===== src/rtl/uart_rx_os_if.sv =====
// Output holding-register handshake between the UART receiver and its consumer.
interface uart_rx_os_if #(
    parameter int unsigned DATA_W = 9
);
    logic [DATA_W-1:0] o_data;
    logic              o_valid;
    logic              i_ready;

    modport master (output o_data, output o_valid, input i_ready);
    modport slave  (input o_data, input o_valid, output i_ready);
endinterface


===== src/rtl/uart_rx_os.sv =====
// uart_rx_os: oversampling UART receiver with mid-bit sampling, optional parity,
// 1/2 stop bits, false-start/framing/break detection and a valid/ready output register.
// Optional feature macro: UART_RX_MAJORITY_EN (3-sample majority vote per bit).
module uart_rx_os #(
    parameter int unsigned DATA_W     = 9,
    parameter int unsigned OVERSAMPLE = 8,
    parameter int unsigned LEN_W      = $clog2(DATA_W)
) (
    input  logic             i_clk,
    input  logic             i_rst_n,
    input  logic             i_ce,
    input  logic             i_rst_err,
    input  logic [LEN_W-1:0] i_length,
    input  logic             i_stop2,
    input  logic             i_parity,
    input  logic             i_odd,
    input  logic             i_rx,
    uart_rx_os_if.master     rx_out,
    output logic             o_overrun_err,
    output logic             o_parity_err,
    output logic             o_frame_err,
    output logic             o_break,
    output logic             o_busy
);

    localparam int unsigned TICK_W = $clog2(OVERSAMPLE);
    localparam int unsigned MID    = OVERSAMPLE / 2;
`ifdef UART_RX_MAJORITY_EN
    localparam int unsigned DEC_TICK = MID + 1;
`else
    localparam int unsigned DEC_TICK = MID;
`endif

    typedef enum logic [2:0] {
        S_IDLE, S_START, S_DATA, S_PARITY, S_STOP1, S_STOP2
    } state_t;

    state_t            state;
    logic              rx_s1, rx_s2, rx_prev;
    logic [TICK_W-1:0] tick_cnt;
    logic [LEN_W-1:0]  bit_cnt;
    logic [DATA_W-1:0] shift_q;
    logic              all_zero_q, par_bad_q, stop_bad_q, done_q;

    logic              sample_c;
    logic              fall_c;
    logic              dec_c;
    logic              wrap_c;
    logic [LEN_W-1:0]  last_idx_c;

    assign fall_c     = rx_prev & ~rx_s2;
    assign dec_c      = i_ce && (tick_cnt == TICK_W'(DEC_TICK));
    assign wrap_c     = (tick_cnt == TICK_W'(OVERSAMPLE - 1));
    assign last_idx_c = (i_length >= LEN_W'(DATA_W - 1)) ? LEN_W'(DATA_W - 1) : i_length;

    // Two-flop synchroniser plus tick-rate previous-value flop for edge detection.
    always_ff @(posedge i_clk or negedge i_rst_n) begin
        if (!i_rst_n) begin
            rx_s1   <= 1'b1;
            rx_s2   <= 1'b1;
            rx_prev <= 1'b1;
        end else begin
            rx_s1 <= i_rx;
            rx_s2 <= rx_s1;
            if (i_ce) rx_prev <= rx_s2;
        end
    end

`ifdef UART_RX_MAJORITY_EN
    logic [1:0] vote_q;

    // Capture the two samples preceding the decision tick for the majority vote.
    always_ff @(posedge i_clk or negedge i_rst_n) begin
        if (!i_rst_n) begin
            vote_q <= 2'b11;
        end else if (i_ce) begin
            if (tick_cnt == TICK_W'(MID - 1)) vote_q[0] <= rx_s2;
            if (tick_cnt == TICK_W'(MID))     vote_q[1] <= rx_s2;
        end
    end

    assign sample_c = (vote_q[0] & vote_q[1]) | (vote_q[0] & rx_s2) | (vote_q[1] & rx_s2);
`else
    assign sample_c = rx_s2;
`endif

    // Frame FSM: tick counting, bit sampling and per-frame error capture.
    always_ff @(posedge i_clk or negedge i_rst_n) begin
        if (!i_rst_n) begin
            state      <= S_IDLE;
            tick_cnt   <= '0;
            bit_cnt    <= '0;
            shift_q    <= '0;
            all_zero_q <= 1'b0;
            par_bad_q  <= 1'b0;
            stop_bad_q <= 1'b0;
            done_q     <= 1'b0;
            o_busy     <= 1'b0;
        end else begin
            done_q <= 1'b0;
            if (i_ce) begin
                if (state != S_IDLE) tick_cnt <= wrap_c ? '0 : tick_cnt + TICK_W'(1);
                case (state)
                    S_IDLE: begin
                        if (fall_c) begin
                            state    <= S_START;
                            tick_cnt <= TICK_W'(1);
                            o_busy   <= 1'b1;
                        end
                    end
                    S_START: begin
                        if (dec_c) begin
                            if (sample_c) begin
                                state  <= S_IDLE;
                                o_busy <= 1'b0;
                            end else begin
                                state      <= S_DATA;
                                bit_cnt    <= '0;
                                shift_q    <= '0;
                                all_zero_q <= 1'b1;
                                par_bad_q  <= 1'b0;
                                stop_bad_q <= 1'b0;
                            end
                        end
                    end
                    S_DATA: begin
                        if (dec_c) begin
                            shift_q[bit_cnt] <= sample_c;
                            if (sample_c) all_zero_q <= 1'b0;
                            if (bit_cnt == last_idx_c) state <= i_parity ? S_PARITY : S_STOP1;
                            else bit_cnt <= bit_cnt + LEN_W'(1);
                        end
                    end
                    S_PARITY: begin
                        if (dec_c) begin
                            par_bad_q <= (^shift_q) ^ sample_c ^ i_odd;
                            if (sample_c) all_zero_q <= 1'b0;
                            state <= S_STOP1;
                        end
                    end
                    S_STOP1, S_STOP2: begin
                        if (dec_c) begin
                            if (sample_c) all_zero_q <= 1'b0;
                            else stop_bad_q <= 1'b1;
                            if (state == S_STOP1 && i_stop2) begin
                                state <= S_STOP2;
                            end else begin
                                state  <= S_IDLE;
                                o_busy <= 1'b0;
                                done_q <= 1'b1;
                            end
                        end
                    end
                    default: begin
                        state  <= S_IDLE;
                        o_busy <= 1'b0;
                    end
                endcase
            end
        end
    end

    logic set_ovr_c, set_par_c, set_frm_c, set_brk_c;

    assign set_ovr_c = done_q && rx_out.o_valid && !rx_out.i_ready;
    assign set_par_c = done_q && par_bad_q;
    assign set_frm_c = done_q && stop_bad_q;
    assign set_brk_c = done_q && all_zero_q;

    // Output holding register: load on completion unless an unconsumed frame blocks it.
    always_ff @(posedge i_clk or negedge i_rst_n) begin
        if (!i_rst_n) begin
            rx_out.o_data  <= '0;
            rx_out.o_valid <= 1'b0;
        end else if (done_q && (!rx_out.o_valid || rx_out.i_ready)) begin
            rx_out.o_data  <= shift_q;
            rx_out.o_valid <= 1'b1;
        end else if (rx_out.o_valid && rx_out.i_ready) begin
            rx_out.o_valid <= 1'b0;
        end
    end

    // Sticky error flags; a set in the same cycle wins over i_rst_err.
    always_ff @(posedge i_clk or negedge i_rst_n) begin
        if (!i_rst_n) begin
            o_overrun_err <= 1'b0;
            o_parity_err  <= 1'b0;
            o_frame_err   <= 1'b0;
            o_break       <= 1'b0;
        end else begin
            o_overrun_err <= set_ovr_c | (o_overrun_err & ~i_rst_err);
            o_parity_err  <= set_par_c | (o_parity_err  & ~i_rst_err);
            o_frame_err   <= set_frm_c | (o_frame_err   & ~i_rst_err);
            o_break       <= set_brk_c | (o_break       & ~i_rst_err);
        end
    end

endmodule


===== src/flat_wrapper.sv =====
// flat-port wrapper written by rule: the top's interface ports become plain ports
module uart_rx_os_flat 
#(
    parameter int unsigned DATA_W     = 9,
    parameter int unsigned OVERSAMPLE = 8,
    parameter int unsigned LEN_W      = $clog2(DATA_W)
)
  (i_clk, i_rst_n, i_ce, i_rst_err, i_length, i_stop2, i_parity, i_odd, i_rx, o_overrun_err, o_parity_err, o_frame_err, o_break, o_busy, rx_out_o_data, rx_out_o_valid, rx_out_i_ready);
  uart_rx_os_if #(.DATA_W(DATA_W)) rx_out_i ();
  input  logic i_clk;
  input  logic i_rst_n;
  input  logic i_ce;
  input  logic i_rst_err;
  input  logic [LEN_W-1:0] i_length;
  input  logic i_stop2;
  input  logic i_parity;
  input  logic i_odd;
  input  logic i_rx;
  output logic o_overrun_err;
  output logic o_parity_err;
  output logic o_frame_err;
  output logic o_break;
  output logic o_busy;
  output wire logic [$bits(rx_out_i.o_data)-1:0] rx_out_o_data;
  output wire logic [$bits(rx_out_i.o_valid)-1:0] rx_out_o_valid;
  input wire logic [$bits(rx_out_i.i_ready)-1:0] rx_out_i_ready;
  assign rx_out_o_data = rx_out_i.o_data;
  assign rx_out_o_valid = rx_out_i.o_valid;
  assign rx_out_i.i_ready = rx_out_i_ready;
  uart_rx_os #(.DATA_W(DATA_W), .OVERSAMPLE(OVERSAMPLE), .LEN_W(LEN_W)) u_core (.i_clk(i_clk), .i_rst_n(i_rst_n), .i_ce(i_ce), .i_rst_err(i_rst_err), .i_length(i_length), .i_stop2(i_stop2), .i_parity(i_parity), .i_odd(i_odd), .i_rx(i_rx), .rx_out(rx_out_i), .o_overrun_err(o_overrun_err), .o_parity_err(o_parity_err), .o_frame_err(o_frame_err), .o_break(o_break), .o_busy(o_busy));
endmodule

===== config.mk =====
export PLATFORM = asap7
export DESIGN_NAME = uart_rx_os_flat
export DESIGN_NICKNAME = d
export VERILOG_FILES = /design/src/rtl/uart_rx_os_if.sv /design/src/rtl/uart_rx_os.sv /design/src/flat_wrapper.sv
export SDC_FILE = /design/constraint.sdc
export NUM_CORES = 1
export LEC_CHECK = 0
export BUFFER_PORTS_ARGS = -buffer_cell BUFx2_ASAP7_75t_R
export CAP_MARGIN = 25
export CORE_UTILIZATION = 52
export CORNER = WC
export CTS_CLUSTER_SIZE = 40
export DETAILED_ROUTE_END_ITERATION = 12
export GPL_ROUTABILITY_DRIVEN = 0
export HOLD_SLACK_MARGIN = 5.0
export PLACE_DENSITY = 0.75
export SYNTH_ARGS = -nofsm -noshare
export SYNTH_HDL_FRONTEND = slang
export SYNTH_SLANG_ARGS = --single-unit

===== constraint.sdc =====
# times in ps, capacitances in fF
create_clock -name i_clk -period 510 [get_ports i_clk]
set_clock_uncertainty 10 [all_clocks]
set_input_delay 102 -clock i_clk [delete_from_list [all_inputs] [get_ports i_clk]]
set_output_delay 102 -clock i_clk [all_outputs]
set_load 5 [all_outputs]

---- Word level (Yosys, flattened, before mapping) ----
Cells that the tools add are included.
word-level totals
  output and inout port bits .............. 15
  input bits .............................. 13
  flip-flop bits (word level) ............. 41
  word-level logic and storage cells ...... 136
cells by class
  multiplexer cells ....................... 47
  bitwise gates (word level) .............. 14
  equal/unequal tests ..................... 21
  reductions and logical operators ........ 31
  $lt $le $gt $ge ......................... 3
  add/subtract/negate cells ............... 2
operator list
  cell                                                                   count
  3-bit two-way mux                                                      12
  9-bit two-way mux                                                      3
  4-bit two-way mux                                                      5
  2-bit by 1-bit != test with 1-bit output (second input constant)       9
  9-bit case mux with 2 select lines                                     1
  6-bit AND reduction                                                    3
  1-bit two-way mux                                                      17
  3-bit case mux with 5 select lines                                     1
  7-bit AND reduction                                                    2
  3-bit == test (second input constant)                                  4
  1-bit logical AND                                                      10
  5-bit AND reduction                                                    2
  2-bit nonzero test                                                     5
  9-bit bitwise mux                                                      1
  9-bit XOR reduction                                                    1
  2-bit != test (second input constant)                                  4
  4-bit case mux with 2 select lines                                     1
  3-bit by 2-bit == test with 1-bit output (second input constant)       2
  1-bit case mux with 2 select lines                                     3
  1-bit bitwise AND                                                      5
  4-bit by 5-bit < comparator with 1-bit output (second input constant)  1
  4-bit by 1-bit adder with 4-bit output (second input constant)         1
  1-bit demux with 4-bit select                                          1
  4-bit == test                                                          1
  15 further kinds                                                       23

---- Depth between registers and ports, before layout ----
Gate-level depths: netlist of run 1.
  depth in word-level cells ............... 7
  depth in mapped cells ................... 7
  gate-level depth less buffers ........... 5

---- Worst setup path after synthesis of run 1 ----
Ideal clock, no wire load.
  path kind ............................... register to register
  start ................................... register u_core.bit_cnt[1]
  end ..................................... register u_core.state[2]
  setup slack ............................. 99.1 ps
  required time ........................... 467.6 ps
  period minus slack after synthesis ...... 410.9 ps
  setup time .............................. 32.4 ps
  arrival ................................. 368.4 ps
  path buffers ............................ 2
  cell stages (with the launch flop) ...... 8
  cell sequence ........................... DFFASRHQNx1 BUFx6f AND2x4 OR4x1 AO22x2 NAND2x1 OA211x2 BUFx6f
on the way
  longest elaborated chain between the ends .. 3
RTL lines
  item                                                line               text
  start, declared                                     uart_rx_os.sv:41   logic [LEN_W-1:0] bit_cnt;
  start signal, assigned                              uart_rx_os.sv:131  else bit_cnt <= bit_cnt + LEN_W'(1);
  4-bit == test                                       uart_rx_os.sv:130  if (bit_cnt == last_idx_c) state <= i_parity ? S_PARITY : S_STOP1;
  2-bit by 1-bit != test with 1-bit output (no line)  -
  7-bit AND reduction (no line)                       -
  end signal, assigned                                uart_rx_os.sv:130
  end, declared                                       uart_rx_os.sv:38   state_t state;
No other way between the ends.
A chain may end at the register's enable or synchronous reset.

---- Final worst setup path of run 1 ----
  start ................................... register u_core.bit_cnt[1]
  end ..................................... register u_core.state[0]
The elaborated chain is that of the path after synthesis.

==> flow_metrics.env, run 1 <==
export IMPL_status="finished clean"
export IMPL_clk_pin_slew_ps=60
export IMPL_htree_levels=2
export IMPL_critical_path_class="reg -> reg"
export IMPL_drv_cap=0
export IMPL_ctsResizeCount=0
export IMPL_postSynthCellCount=256
export IMPL_critPathMaxFanout=9
export IMPL_drt_pass1_iterations=2
export IMPL_postRouteWirelength_microns=569
export IMPL_stdcell_count=381
export IMPL_required_ps=557
export IMPL_power_frac_seq=0.341
export IMPL_rsz0062_at_grt="false"
export IMPL_ant_nets=0
export IMPL_die_x_microns=10.32
export IMPL_yosys_warnings=1
export IMPL_placed_area_sq_um=40.37
export IMPL_ir_drop_uv=2608
export IMPL_cts_root_buf="BUFx2"
export IMPL_numPortBuffers=27
export IMPL_post_route_min_period_ps=450.8
export IMPL_grt_pass1_wl_microns=971
export IMPL_dp_hpwl_microns=430.6
export IMPL_async_reset_ff_frac=1.000
export IMPL_slew_viol_final=0
export IMPL_wl_m2_microns=226
export IMPL_worst_setup_path_end_kind="flop"
export IMPL_antenna_cells=0
export IMPL_cts_sinks=41
export IMPL_rows=30
export IMPL_tightest_slew_ps=248.9
export IMPL_worst_slack_ps=59.22
export IMPL_ys_types=36
export IMPL_setup_viol=0
export IMPL_overflow=0
export IMPL_grt_pass1_vias=2240
export IMPL_power_density_nw_per_um2=8830
export IMPL_start_util=0.5381
export IMPL_p_comb_frac=0.551
export IMPL_drive_gt1_frac=0.3053
export IMPL_grtUsageTotal=0.06769
export IMPL_synth_area_sq_um=36.01
export IMPL_detail_route_wl_per_cell_microns=1.493
export IMPL_ys_flop_type="DFFASRHQNx1"
export IMPL_slew_headroom=0.2222
export IMPL_finalNetCount=333
export IMPL_vias=2433
export IMPL_drtIter0Drc=75
export IMPL_route_m4_wl_microns=49
export IMPL_holdCritPathClass="in -> reg"
export IMPL_synth_top_cell_area_share=0.4316
export IMPL_area_delta_synth_final_pct=14.25
export IMPL_p_leak_nw=394.6
export IMPL_power_switching_mw=0.1461
export IMPL_fmax_ghz=2.218
export IMPL_syn_avg_cell_area_sq_um=0.1407
export IMPL_fin_crit_sh=0.8839
export IMPL_pwr_share_clk=0.109
export IMPL_vias_per_cell=6.386
export IMPL_wl_m3_microns=272
export IMPL_final_setup_tns_ps=0
export IMPL_cp_arrival_ps=497
export IMPL_power_mw=0.3633
export IMPL_start_kind="flop"
export IMPL_whs_ps=15.10
export IMPL_die_area_sq_um=106.5
export IMPL_cts_buffers=5
export IMPL_drcViolationCount=0
export IMPL_dp_worst_setup_slack_ps=67.34
export IMPL_p_sw_frac=0.4020
export IMPL_grt_max_degree=37
export IMPL_cts_setup_buffers=0
export IMPL_cts_tree="done"
export IMPL_die_h_microns=10.32
export IMPL_synth_top_area_cell="DFFASRHQNx1"
export IMPL_clk_latency_ps=82
export IMPL_coreArea_sq_um=66.92
export IMPL_finalHoldViolCount=0
export IMPL_synth_area_leaders="DFFASRHQNx1, AO21x1, NAND2x1, OA21x2, INVx1"
export IMPL_postCtsHoldBufs=1
export IMPL_clockBufferDepth=2
export IMPL_ys_ff_latch=41
export IMPL_io_pins=28
export IMPL_seq_area_frac_synth=0.4316
export IMPL_dpl_cell_count=372
export IMPL_p_int_mw=0.2168
export IMPL_utilization=0.6148
export IMPL_fin_area_sq_um=41.14
-- layer usage --
layer  GRT usage  share of wire
M5       0.02375          0.035
M2        0.1555           0.40
M3        0.1305           0.48
M7             0              0
M4       0.02133          0.086
M6             0              0
-- cell usage after synthesis, types with 6 or more instances --
library cell	n
XNOR2x2	9
AND2x2	14
AO21x1	25
BUFx2	12
AND4x1	6
DFFASRHQNx1	41
OAI22x1	6
INVx1	35
OA21x2	17
OAI21x1	13
NAND2x1	22
-- area by class of cell --
cell class	instances	area (sq um)
Timing Repair Buffer	34	2.479
Multi-Input combinational cell	162	17.35
Fill cell	373	25.78
Clock inverter	2	0.1604
Tie cell	41	1.793
Tap cell	60	1.750
Inverter	35	1.531
Clock buffer	6	0.5395
Sequential cell	41	15.54
-- critical path, stage by stage, from the launching register on --
cell and delay, ps:
DFFASRHQNx1 151, AND2x4 56, OR4x1 67, AO22x2 54, NAND2x1 32, AND4x2 55
-- flip-flops by register name, indices dropped and copies added (netlist names), 3 cells and up --
| signal | cells |
|---|---|
| u_core.tick_cnt | 3 |
| u_core.bit_cnt | 4 |
| u_core.state | 3 |
| u_core.rx_out.o_data | 9 |
| u_core.shift_q | 9 |
-- path summary, 6_finish.rpt --
path,start,end,slack (ps),cells past startpoint
min in group asynchronous,i_rst_n,u_core.tick_cnt[1]$_DFFE_PN0P_,45,1
max,u_core.bit_cnt[1]$_DFFE_PN0P_,u_core.state[0]$_DFFE_PN0P_,59,5
min,rx_out_i_ready,u_core.rx_out.o_valid$_DFFE_PN0P_,15,2
max reg2reg,u_core.bit_cnt[1]$_DFFE_PN0P_,u_core.state[0]$_DFFE_PN0P_,59,5
min reg2reg,u_core.rx_s1$_DFF_PN1_,u_core.rx_s2$_DFF_PN1_,56,1
max in group asynchronous,i_rst_n,u_core.done_q$_DFF_PN0_,307,2
-- cells in the final DEF, fill, tap and decap left out, drive strengths merged, types with 5 or more instances in the layout --
cell	count
OA21	17
TIEHI	41
AND2	15
OR4	5
BUF	40
DFFASRHQN	41
NOR2	5
NAND2	22
AO21	25
OAI22	6
INV	37
AND4	7
OR3	6
OAI21	13
XNOR2	10
-- power groups by stage --
stage | combinational, mW | sequential (mW) | clock, mW
after floorplan | 0.186 | 0.121 | 0
after global placement | 0.199 | 0.125 | 0
after detailed placement | 0.200 | 0.126 | 0
after CTS | 0.201 | 0.124 | 0.0405
after global routing | 0.210 | 0.126 | 0.0421
final | 0.200 | 0.124 | 0.0394
-- cell families after synthesis --
logic type | share of synthesized area
and+or+nand+nor | 0.1822
DFF | 0.4316
buffers and inverters | 0.08543
other | 0.001215
xor gates and xnor gates | 0.04939
AOI/OAI and AO/OA | 0.2502
(Power assumes the default switching activity.)
==> run 2: changes to the inputs <==
Settings changed: CORE_UTILIZATION 52 to 45.
==> flow_metrics.env, run 2 (synthesis gave the netlist of run 1 again) <==
export IMPL_slew_headroom=0.3264
export IMPL_finalNetCount=334
export IMPL_min_from="rx_out_i_ready"
export IMPL_r2r_start="u_core.bit_cnt[1]$_DFFE_PN0P_"
export IMPL_required_ps=556
export IMPL_cts_setup_buffers=0
export IMPL_postRouteWirelength_microns=599
export IMPL_startpoint="u_core.bit_cnt[1]$_DFFE_PN0P_"
export IMPL_dpl_cell_count=377
export IMPL_ant_nets=0
export IMPL_vias=2474
export IMPL_cts_sinks=41
export IMPL_wl_m2_microns=233
export IMPL_antenna_cells=0
export IMPL_die_h_microns=10.95
export IMPL_area_delta_synth_final_pct=15.18
export IMPL_vias_per_cell=6.409
export IMPL_placed_area_sq_um=40.56
export IMPL_drcViolationCount=0
export IMPL_setup_viol=0
export IMPL_final_seq_area_sq_um=15.54
export IMPL_die_area_sq_um=119.8
export IMPL_nFillCells=415
export IMPL_clockBufferDepth=2
export IMPL_detail_route_wl_per_cell_microns=1.552
export IMPL_drive_gt1_frac=0.3075
export IMPL_worst_slack_ps=58.89
export IMPL_start_kind="flop"
export IMPL_numPortBuffers=27
export IMPL_finalHoldViolCount=0
export IMPL_cp_cell_sequence="AND2x4 > OR4x1 > AO22x2 > NAND2x1 > AND4x2"
export IMPL_drtIter0Drc=65
export IMPL_cts_buffers=5
export IMPL_final_setup_tns_ps=0
export IMPL_ir_drop_uv=2305
export IMPL_rows=32
export IMPL_cpMaxStageDelayCell="DFFASRHQNx1"
export IMPL_top_regs="u_core.rx_out.o_data: 9 flops, u_core.shift_q: 9 flops, u_core.bit_cnt: 4 flops"
export IMPL_die_x_microns=10.95
export IMPL_postCtsHoldBufs=1
export IMPL_status="finished clean"
export IMPL_fin_area_sq_um=41.48
export IMPL_tightest_slew_ps=215.5
export IMPL_critPathMaxFanout=9
export IMPL_grt_pass1_wl_microns=1024
export IMPL_crit_path_max_incr_delay_ps=151
export IMPL_route_m4_wl_microns=65
export IMPL_clk_latency_ps=82
export IMPL_wl_m3_microns=288
export IMPL_dp_worst_setup_slack_ps=70.70
export IMPL_cts_tree="done"
export IMPL_mostFrequentLayoutCells="BUFx2, DFFASRHQNx1, TIEHIx1"
export IMPL_clk_pin_slew_ps=59
export IMPL_slew_viol_final=0
export IMPL_start_util=0.4678
export IMPL_ctsResizeCount=0
export IMPL_io_pins=28
export IMPL_rsz0062_at_grt="false"
export IMPL_post_route_min_period_ps=451.1
export IMPL_power_density_nw_per_um2=8965
export IMPL_fin_crit_sh=0.8845
export IMPL_critical_path_class="reg -> reg"
export IMPL_worst_setup_path_end_kind="flop"
export IMPL_cts_root_buf="BUFx2"
export IMPL_grt_pass1_vias=2180
export IMPL_stdcell_count=386
export IMPL_cp_arrival_ps=497
export IMPL_drt_pass1_iterations=4
export IMPL_holdCritPathClass="in -> reg"
export IMPL_overflow=0
export IMPL_htree_levels=2
export IMPL_grt_max_degree=32
export IMPL_coreArea_sq_um=76.98
export IMPL_p_leak_nw=399.9
export IMPL_grtUsageTotal=0.06453
export IMPL_dp_hpwl_microns=459.4
export IMPL_fmax_ghz=2.217
export IMPL_drv_cap=0
export IMPL_multiInputGateArea_sq_um=17.35
[run 2: path summary, 6_finish.rpt]
path / endpoint / slack, ps / cells past startpoint
max: u_core.state[0]$_DFFE_PN0P_ / 59 / 5
min: u_core.rx_out.o_valid$_DFFE_PN0P_ / 19 / 2
max reg2reg: u_core.state[0]$_DFFE_PN0P_ / 59 / 5
min reg2reg: u_core.rx_s2$_DFF_PN1_ / 51 / 1
max in group asynchronous: u_core.o_parity_err$_DFF_PN0_ / 301 / 2
min in group asynchronous: u_core.tick_cnt[0]$_DFFE_PN0P_ / 39 / 1
[run 2: routing by layer]
metal | up-vias | part of all wire | track usage
M4 | 13 | 0.11 | 0.02160
M3 | 149 | 0.48 | 0.1198
M5 | 0 | 0.018 | 0.01622
M7 | - | 0 | 0
M2 | 1351 | 0.39 | 0.1590
M6 | 0 | 0 | 0
M1 | 961 | - | -
[run 2: through the flow]
step | hold WS (ps) | utilization | power, mW
floorplan | 49.16 | - | 0.3064
global route | 10.76 | 0.5388 | 0.3869
CTS | 17.57 | 0.5388 | 0.3734
global placement | 58.07 | 0.5269 | 0.3261
detailed placement | 60.53 | 0.5269 | 0.3280
finish | 18.86 | 0.5388 | 0.3719
[run 2: area by class of cell]
type / instances / share of cell area
Timing Repair Buffer: 35 / 0.06151
Sequential cell: 41 / 0.3747
Multi-Input combinational cell: 162 / 0.4183
Tap cell: 64 / 0.04499
Clock buffer: 8 / 0.02039
Tie cell: 41 / 0.04323
Inverter: 35 / 0.03691
[run 2: power by group]
group	internal, mW	switching [mW]
registers	0.100	0.0265
logic	0.103	0.0954
clock network	0.0222	0.0240
[run 2: worst max-delay path: cells and delay by family (launching register included)]
kind,cells,cell delay [ps]
AND/OR/NAND/NOR,4,209
flip-flops,1,151
AO/OA/AOI/OAI,1,54
==> run 3: changes to the inputs <==
Settings changed: ABC_AREA set to 1.
==> flow_metrics.env, run 3 <==
export IMPL_status="finished clean"
export IMPL_ys_ff_latch=41
export IMPL_seq_area_frac_synth=0.3857
export IMPL_setup_viol=0
export IMPL_fin_crit_sh=0.8796
export IMPL_tightest_slew_ps=253.5
export IMPL_grt_max_degree=38
export IMPL_dp_hpwl_microns=497.4
export IMPL_critical_path_class="reg -> reg"
export IMPL_synth_top_area_cell="DFFASRHQNx1"
export IMPL_whs_ps=21.24
export IMPL_die_h_microns=11.46
export IMPL_cts_buffers=5
export IMPL_overflow=0
export IMPL_worst_setup_path_end_kind="flop"
export IMPL_required_ps=553
export IMPL_detail_route_wl_per_cell_microns=1.391
export IMPL_power_density_nw_per_um2=7997
export IMPL_die_area_sq_um=131.4
export IMPL_grt_pass1_wl_microns=1073
export IMPL_rows=34
export IMPL_start_util=0.4672
export IMPL_io_pins=28
export IMPL_r2r_end="u_core.shift_q[4]$_DFFE_PN0P_"
export IMPL_die_x_microns=11.46
export IMPL_ant_nets=0
export IMPL_clk_latency_ps=80
export IMPL_final_setup_tns_ps=0
export IMPL_drt_pass1_iterations=3
export IMPL_p_leak_nw=438.7
export IMPL_fmax_ghz=2.229
export IMPL_start_kind="flop"
export IMPL_vias_per_cell=5.784
export IMPL_synth_top_cell_area_share=0.3857
export IMPL_yosysMostFrequentCell="INVx1"
export IMPL_async_reset_ff_frac=1.000
export IMPL_postSynthCellCount=302
export IMPL_grt_pass1_vias=2363
export IMPL_critPathCapture="u_core.shift_q[4]$_DFFE_PN0P_"
export IMPL_ff2ff_path_depth=6
export IMPL_mostFrequentLayoutCells="INVx1, DFFASRHQNx1, TIEHIx1"
export IMPL_clk_pin_slew_ps=58
export IMPL_grtUsageTotal=0.06056
export IMPL_drcViolationCount=0
export IMPL_cts_sinks=41
export IMPL_rrSetupSlack_ps=61
export IMPL_drv_cap=0
export IMPL_synth_area_sq_um=40.30
export IMPL_clockBufferDepth=2
export IMPL_cts_root_buf="BUFx2"
export IMPL_slew_headroom=0.2078
export IMPL_area_delta_synth_final_pct=14.25
export IMPL_cts_tree="done"
export IMPL_synth_common_cells="INVx1, DFFASRHQNx1, NOR2x1"
export IMPL_r2r_start="u_core.state[1]$_DFFE_PN0P_"
export IMPL_ys_types=31
export IMPL_synth_area_leaders="DFFASRHQNx1, NOR2x1, NAND2x1, INVx1, OAI21x1"
export IMPL_drtIter0Drc=64
export IMPL_htree_levels=2
export IMPL_drive_gt1_frac=0.2366
export IMPL_holdCritPathClass="in -> reg"
export IMPL_top_regs="u_core.rx_out.o_data: 9 flops, u_core.shift_q: 9 flops, u_core.bit_cnt: 4 flops"
export IMPL_cp_arrival_ps=492
export IMPL_cts_setup_buffers=0
export IMPL_final_common_cell="INVx1"
export IMPL_rsz0062_at_grt="false"
export IMPL_startpoint="u_core.state[1]$_DFFE_PN0P_"
export IMPL_critPathMaxFanout=9
export IMPL_ir_drop_uv=2393
export IMPL_antenna_cells=0
export IMPL_syn_avg_cell_area_sq_um=0.1334
export IMPL_post_route_min_period_ps=448.6
export IMPL_finalNetCount=385
export IMPL_numPortBuffers=27
export IMPL_postRouteWirelength_microns=612
export IMPL_finalHoldViolCount=0
export IMPL_coreArea_sq_um=86.26
export IMPL_ys_flop_type="DFFASRHQNx1"
export IMPL_vias=2545
export IMPL_nFillCells=461
export IMPL_slew_viol_final=0
export IMPL_yosys_warnings=1
## run 3: changes by cell type after synthesis, moves of 8 or more
cell and change:
INVx1 +15, OA21x2 -10, NOR2x1 +26, AO21x1 -8, AOI21x1 +10, BUFx2 -9
## run 3: kinds of logic (layout without fill, tap and decap cells)
logic type	after synthesis	count (layout)	synth area share
compound gates	76	76	0.2247
xor+xnor	11	11	0.04378
buf+inv	72	102	0.1002
flops	41	41	0.3857
other cells	1	41	0.001085
simple gates	101	101	0.2446
## run 3: layout make-up
class	instances	area, sq um	area share
clock buffers	6	0.5686	0.01235
clock inverters	1	0.07290	0.001583
inverters	60	2.858	0.06206
multi-input cells	188	20.67	0.4490
flip-flops and latches	41	15.54	0.3376
well taps	68	1.983	0.04307
tie cells	41	1.793	0.03895
repair buffers	35	2.552	0.05541
## run 3: worst min-delay path by stage
stage / startpoint / end / slack, ps / cells past startpoint
after global placement: u_core.rx_s1$_DFF_PN1_ / u_core.rx_s2$_DFF_PN1_ / 59 / 1
after global routing: i_rst_err / u_core.o_frame_err$_DFF_PN0_ / 16 / 2
after CTS: i_rst_err / u_core.o_frame_err$_DFF_PN0_ / 19 / 2
after floorplan: i_rst_n / u_core.rx_prev$_DFFE_PN1P_ / 49 / 0
after detailed placement: u_core.rx_s1$_DFF_PN1_ / u_core.rx_s2$_DFF_PN1_ / 58 / 1
final: i_rst_err / u_core.o_frame_err$_DFF_PN0_ / 21 / 2
## run 3: what timing repair did
action                                 4_1_cts  5_1_grt
gates resized for setup                      0        0
endpoints found under the hold margin        1        0
hold buffers                                 1        0
## run 3: report_power, final
group          leakage [nW]  switching [mW]  internal, mW
Combinational           332           0.119        0.0890
Sequential             96.9          0.0254        0.0966
Clock                  10.0          0.0232        0.0150
## run 3: metal layers
layer | share of wire | GRT usage | routed length (microns)
M7 | 0 | 0 | 0
M6 | 0 | 0 | 0
M5 | 0.023 | 0.01648 | 14
M4 | 0.085 | 0.01864 | 52
M3 | 0.47 | 0.1167 | 289
M2 | 0.42 | 0.1450 | 257
## run 3: critical path, cell delays in order, from the launching register on
cell	delay, ps
DFFASRHQNx1	115
INVx3	20
AND3x1	92
INVx4	31
OR3x1	102
NOR2x2	23
AO21x2	30
## run 3: through the flow
step | util | area, sq um | power, mW | cells | setup slack [ps]
finish | 0.5338 | 46.04 | 0.3682 | 440 | 61.42
global route | 0.5338 | 46.04 | 0.3847 | 440 | 43.28
CTS | 0.5338 | 46.04 | 0.3700 | 440 | 60.35
detailed placement | 0.5255 | 45.33 | 0.3323 | 432 | 62.07
global placement | 0.5255 | 45.33 | 0.3293 | 432 | 64.03
floorplan | - | 42.05 | 0.3071 | 342 | 113.7
